## src/rtl/mpt_plb.sv

```systemverilog
// rtl/mpt_plb.sv - fully-associative MPT permission lookaside buffer
// Optional hit/miss statistics counters are built when MPT_PLB_STATS_EN is defined.
module mpt_plb #(
  parameter int NUM_ENTRIES      = 8,
  parameter int XLEN             = 64,
  parameter int SDID_LEN         = 6,
  parameter int RANGE_OFFSET_LEN = 16
) (
  input  logic                                        clk_i,
  input  logic                                        rst_i,
  input  logic                                        lookup_valid_i,
  output logic                                        lookup_ready_o,
  input  logic [SDID_LEN-1:0]                         lookup_sdid_i,
  input  logic [XLEN-1:0]                             lookup_spa_i,
  input  logic [1:0]                                  lookup_access_i,
  output logic                                        resp_valid_o,
  output logic                                        resp_hit_o,
  output logic [2:0]                                  resp_perms_o,
  output logic                                        resp_allow_o,
  input  logic                                        fill_valid_i,
  input  logic [SDID_LEN-1:0]                         fill_sdid_i,
  input  logic [XLEN-1:0]                             fill_spa_i,
  input  logic [3*(1<<(RANGE_OFFSET_LEN-12))-1:0]     fill_perms_i,
`ifdef MPT_PLB_STATS_EN
  output logic [31:0]                                 hit_count_o,
  output logic [31:0]                                 miss_count_o,
`endif
  input  logic                                        flush_i,
  input  logic                                        flush_sdid_only_i,
  input  logic [SDID_LEN-1:0]                         flush_sdid_i
);

  localparam int PAGES  = 1 << (RANGE_OFFSET_LEN - 12);
  localparam int PIDX_W = RANGE_OFFSET_LEN - 12;
  localparam int TAG_W  = XLEN - RANGE_OFFSET_LEN;
  localparam int IDX_W  = $clog2(NUM_ENTRIES);
  localparam int PW     = 3 * PAGES;

  logic [NUM_ENTRIES-1:0] valid_q;
  logic [SDID_LEN-1:0]    sdid_q  [NUM_ENTRIES];
  logic [TAG_W-1:0]       tag_q   [NUM_ENTRIES];
  logic [PW-1:0]          perms_q [NUM_ENTRIES];
  logic [IDX_W-1:0]       victim_q;

  logic       resp_valid_q, resp_hit_q, resp_allow_q;
  logic [2:0] resp_perms_q;

  logic [TAG_W-1:0]  lk_tag, fl_tag;
  logic [PIDX_W-1:0] lk_pidx;
  logic [PIDX_W+1:0] lk_base;
  logic              lk_accept, lk_hit, lk_allow, perm_legal;
  logic [2:0]        lk_perms;
  logic              fill_hit, inv_found, fill_en;
  logic [IDX_W-1:0]  fill_idx, inv_idx, fill_tgt;
  logic              unused_bits;

  assign lk_tag      = lookup_spa_i[XLEN-1:RANGE_OFFSET_LEN];
  assign lk_pidx     = lookup_spa_i[RANGE_OFFSET_LEN-1:12];
  assign lk_base     = {1'b0, lk_pidx, 1'b0} + {2'b00, lk_pidx};
  assign fl_tag      = fill_spa_i[XLEN-1:RANGE_OFFSET_LEN];
  assign unused_bits = ^{lookup_spa_i[11:0], fill_spa_i[11:0]};

  assign lookup_ready_o = !flush_i && !fill_valid_i;
  assign lk_accept      = lookup_valid_i && lookup_ready_o;
  assign fill_en        = fill_valid_i && !flush_i;

  always_comb begin
    lk_hit   = 1'b0;
    lk_perms = 3'b000;
    for (int i = 0; i < NUM_ENTRIES; i++) begin
      if (valid_q[i] && sdid_q[i] == lookup_sdid_i && tag_q[i] == lk_tag) begin
        lk_hit   = 1'b1;
        lk_perms = perms_q[i][lk_base +: 3];
      end
    end
  end

  // Reserved encodings (000, 010, 110) deny every access type.
  always_comb begin
    perm_legal = 1'b0;
    case (lk_perms)
      3'b001, 3'b011, 3'b100, 3'b101, 3'b111: perm_legal = 1'b1;
      default:                                perm_legal = 1'b0;
    endcase
    case (lookup_access_i)
      2'b01:   lk_allow = perm_legal & lk_perms[0];
      2'b10:   lk_allow = perm_legal & lk_perms[1];
      2'b11:   lk_allow = perm_legal & lk_perms[2];
      default: lk_allow = 1'b0;
    endcase
  end

  always_comb begin
    fill_hit  = 1'b0;
    fill_idx  = '0;
    inv_found = 1'b0;
    inv_idx   = '0;
    for (int i = 0; i < NUM_ENTRIES; i++) begin
      if (!fill_hit && valid_q[i] && sdid_q[i] == fill_sdid_i && tag_q[i] == fl_tag) begin
        fill_hit = 1'b1;
        fill_idx = IDX_W'(i);
      end
      if (!inv_found && !valid_q[i]) begin
        inv_found = 1'b1;
        inv_idx   = IDX_W'(i);
      end
    end
    fill_tgt = fill_hit ? fill_idx : (inv_found ? inv_idx : victim_q);
  end

  always_ff @(posedge clk_i) begin
    if (!rst_i && fill_en) begin
      sdid_q[fill_tgt]  <= fill_sdid_i;
      tag_q[fill_tgt]   <= fl_tag;
      perms_q[fill_tgt] <= fill_perms_i;
    end
  end

  always_ff @(posedge clk_i) begin
    if (rst_i) begin
      valid_q      <= '0;
      victim_q     <= '0;
      resp_valid_q <= 1'b0;
      resp_hit_q   <= 1'b0;
      resp_perms_q <= 3'b000;
      resp_allow_q <= 1'b0;
    end else begin
      if (flush_i) begin
        for (int i = 0; i < NUM_ENTRIES; i++) begin
          if (!flush_sdid_only_i || sdid_q[i] == flush_sdid_i) begin
            valid_q[i] <= 1'b0;
          end
        end
      end else if (fill_valid_i) begin
        valid_q[fill_tgt] <= 1'b1;
        if (!fill_hit && !inv_found) begin
          victim_q <= victim_q + 1'b1;
        end
      end
      resp_valid_q <= lk_accept;
      resp_hit_q   <= lk_accept & lk_hit;
      resp_perms_q <= lk_accept ? lk_perms : 3'b000;
      resp_allow_q <= lk_accept & lk_allow;
    end
  end

  // Gate with reset so a response due in the reset cycle never escapes.
  assign resp_valid_o = resp_valid_q & ~rst_i;
  assign resp_hit_o   = resp_hit_q & ~rst_i;
  assign resp_perms_o = rst_i ? 3'b000 : resp_perms_q;
  assign resp_allow_o = resp_allow_q & ~rst_i;

`ifdef MPT_PLB_STATS_EN
  logic [31:0] hit_cnt_q, miss_cnt_q;

  always_ff @(posedge clk_i) begin
    if (rst_i) begin
      hit_cnt_q  <= '0;
      miss_cnt_q <= '0;
    end else if (lk_accept) begin
      if (lk_hit && hit_cnt_q != 32'hFFFF_FFFF) begin
        hit_cnt_q <= hit_cnt_q + 32'd1;
      end
      if (!lk_hit && miss_cnt_q != 32'hFFFF_FFFF) begin
        miss_cnt_q <= miss_cnt_q + 32'd1;
      end
    end
  end

  assign hit_count_o  = hit_cnt_q;
  assign miss_count_o = miss_cnt_q;
`endif

endmodule

```

## config.mk

```make
export PLATFORM = asap7
export DESIGN_NAME = mpt_plb
export DESIGN_NICKNAME = d
export VERILOG_FILES = /design/src/rtl/mpt_plb.sv
export SDC_FILE = /design/constraint.sdc
export NUM_CORES = 2
export LEC_CHECK = 0
export BUFFER_PORTS_ARGS = -buffer_cell BUFx2_ASAP7_75t_R
export CAP_MARGIN = 40
export CELL_PAD_IN_SITES_DETAIL_PLACEMENT = 1
export CELL_PAD_IN_SITES_GLOBAL_PLACEMENT = 2
export CORE_MARGIN = 1
export CORE_UTILIZATION = 45
export CORNER = BC
export DETAILED_ROUTE_END_ITERATION = 12
export PLACE_DENSITY_LB_ADDON = 0.08
export SLEW_MARGIN = 20
export SYNTH_ARGS = -nofsm -noshare
export SYNTH_HDL_FRONTEND = slang
export SYNTH_SLANG_ARGS = --single-unit
```

## constraint.sdc

```tcl
# times in ps, capacitances in fF
create_clock -name clk_i -period 1120 [get_ports clk_i]
set_clock_uncertainty 10 [all_clocks]
set_input_delay 0 -clock clk_i [delete_from_list [all_inputs] [get_ports clk_i]]
set_output_delay 0 -clock clk_i [all_outputs]
set_load 1 [all_outputs]
```

==> metrics <==
post-place setup slack around 460 ps; total core area 1730 µm²; post-DP HPWL 19700 µm; final setup vio count 0; number of routed nets with antenna violations 0; most common cell after layout, fill and taps aside NAND2x1; WHS Path Cells 4; area leader, netlist DFFHQNx1; CTS Buf Count 48; clock share of power 32.7%; first-pass GRT wire length 46000 µm; post-synthesis cell count 6270; M2 Resource Use GR 43.4%; total wire length 35300 µm; number of port buffers between 150 and 200; Slowest cell on crit path NAND2x2; io pins 209; Crit path required time 1188 ps; ys async rst share 0%; drt wl/cell 5.02 µm; RePlAce Congestion 0.636; Critical Path AT between 700 and 800 ps; RSZ-0062 raised after global routing no; Util after Layout 48.5%; global routing's busiest layer M3; sequential area share after synthesis 31.0%; starting density of the core 45.2%; vias in the first global route 58300; status finished clean; clock-pin transition on the worst setup and hold timing paths 19 ps; FP Rows between 150 and 200; Critical Path Source Type register; main area contributors after synthesis DFFHQNx1 31%, OA21x2 11%, NAND2x1 9.9%, XNOR2x2 6.3%, AO21x1 5.9%; cell repeated most along the worst path OR5x1; Synth Net Count roughly 6500; MaxCap Viol Count 0; Diodes inserted 0; # fillers 11600; DR iter-0 viols 1852; GR Util M4 7.04%; Int Power 2.19 mW; Flop pwr share 42.5%; Sum Neg Setup Slack 0 ps; Vert. Die Dim between 40 and 50 µm; CP Class reg2reg; Total Nets Final roughly 7000; Peak VDD IR about 0.0016 V; share of cells above drive strength 1 42.4%; H-tree levels 2; crit path from sdid_q[2][3]$_DFFE_PP_; gr usage total 21.2%; warnings from Yosys 1; fin. max-slew vios 0; Mapped Area 783 µm²; postcts setup bufs 0; Worst Hold Class in2reg; Tmin final ~700 ps; 1st-pass router iterations 6; #FFs+latches synth 833; clk buf depth 3; Pleak approximately 590 nW; commonest non-fill, non-tap cells in the layout 881 x NAND2x1, 871 x OA21x2, 833 x DFFHQNx1, 823 x BUFx2, 530 x AO21x1; fmax 1440 MHz; NetSw 0.943 mW; max_slew headroom 18.1%; Root Buffer BUFx8; Tcrit/Tclk final 62.2%; sinks on the clock net around 830; final hold slack 6.17 ps; post-synth cell types 45; GRT overflow 0; via/cell ratio between 10 and 15; worst reg-to-reg path cell count 14; area of the die 1910 µm²; worst r2r src sdid_q[2][3]$_DFFE_PP_; Worst-Skew Late Latency between 80 and 90 ps; FF+latch area 243 µm²; slowest stage delay, CP 108 ps; CTS tree done; worst slew pin tran 262 ps; post-synth top area share 31.0%; vias 70300; Post-synth top flop DFFHQNx1; pwr dens 3730 nW/µm²; CP Max Fanout 102; min-delay src fill_spa_i[59]; GRT M3 Usage 43.8%; synth-to-layout area growth 7.38%; Final WS setup 424 ps; Synth Area per Inst ~0.12 µm²; largest net degree at the start of global routing approximately 100; Sw Ratio about 30%; worst path cell trace XNOR2x1, OR4x1, OR5x1, OR5x1, OR5x1, AND4x1, AND3x1, AO21x2, AND3x2, BUFx3, NAND2x2, BUFx6f, OA21x2, BUFx2; drt drc 0; crit end category register; combinational group share of total power about 25%; Final Hold Vio Count 0; area occupied by multi-input gates 483 µm²; die width 43.7 µm
==> power groups by stage <==
stage / logic, mW / clock network, mW / registers [mW]
after floorplan: 0.572 / 0 / 1.34
after CTS: 0.757 / 1.02 / 1.33
final: 0.778 / 1.02 / 1.33
after global placement: 0.683 / 0 / 1.37
after global routing: 0.788 / 1.05 / 1.33
after detailed placement: 0.688 / 0 / 1.37
==> critical path: cells and delay by family (launching register included) <==
family	cells	cell delay, ps
AO/OA/AOI/OAI	2	59
XOR/XNOR	1	22
buffers and inverters	3	102
flip-flops	1	56
AND/OR/NAND/NOR	8	325
==> through the flow <==
stage / power, mW / area [µm²] / cells
floorplan: 1.92 / 783 / 6270
global placement: 2.05 / 768 / 6289
detailed placement: 2.06 / 770 / 6296
CTS: 3.11 / 840 / 7025
global route: 3.17 / 841 / 7028
finish: 3.14 / 841 / 7028
==> logic make-up after synthesis <==
logic type / Yosys count / synth area share, %
XOR/XNOR: 369 / 7.56
AO/OA/AOI/OAI: 2239 / 31.4
AND/OR/NAND/NOR: 1970 / 22.8
flip-flops: 833 / 31.0
buffers and inverters: 859 / 7.31
==> worst paths after layout <==
path	end	slack (ps)
max reg2reg	tag_q[3][40]$_DFFE_PP_	424
max	tag_q[3][40]$_DFFE_PP_	424
min reg2reg	perms_q[2][21]$_DFFE_PP_	29
min	tag_q[0][43]$_DFFE_PP_	6
==> flip-flops by register name (all words and copies together), names as in the netlist <==
| signal | cells |
|---|---|
| resp_perms_q | 3 |
| resp_allow_q | 1 |
| sdid_q | 48 |
| valid_q | 8 |
| victim_q | 3 |
| resp_valid_q | 1 |
| tag_q | 384 |
| resp_hit_q | 1 |
| perms_q | 384 |
==> area by class of cell <==
| cell class | count | area share (%) |
|---|---|---|
| inverter | 261 | 1.36 |
| timing repair buffer | 884 | 8.17 |
| clock buffer | 71 | 2.54 |
| tap | 386 | 1.34 |
| multi-input combinational | 4578 | 57.5 |
| sequential | 833 | 28.9 |
| clock inverter | 15 | 0.220 |
==> per-layer routing <==
metal | wire length (µm) | up-vias
M7 | 100 | -
M6 | 77 | 27
M5 | 2550 | 68
M4 | 4630 | 1246
M3 | 16800 | 6278
M2 | 11100 | 39900
M1 | - | 22800
==> synth_stat cells, types with 17 or more instances <==
cell / number
OR2x2: 75
AO22x1: 105
DFFHQNx1: 833
NOR2x1: 219
AND2x2: 166
AOI22x1: 17
OA211x2: 318
OA22x2: 18
XOR2x2: 58
AO21x1: 530
OR4x1: 188
AOI21x1: 28
XNOR2x2: 309
AO32x1: 21
BUFx3: 59
OAI22x1: 143
OA21x2: 871
OAI21x1: 32
AO221x1: 123
OR3x1: 175
INVx1: 260
BUFx2: 522
NAND2x1: 885
AND4x1: 40
OR5x1: 52
AND3x1: 149
==> repair_timing <==
action | in CTS | in global routing
endpoints found under the hold margin | 830 | 0
hold buffers | 643 | 0
resized for setup | 0 | 0
(Power assumes the default switching activity.)
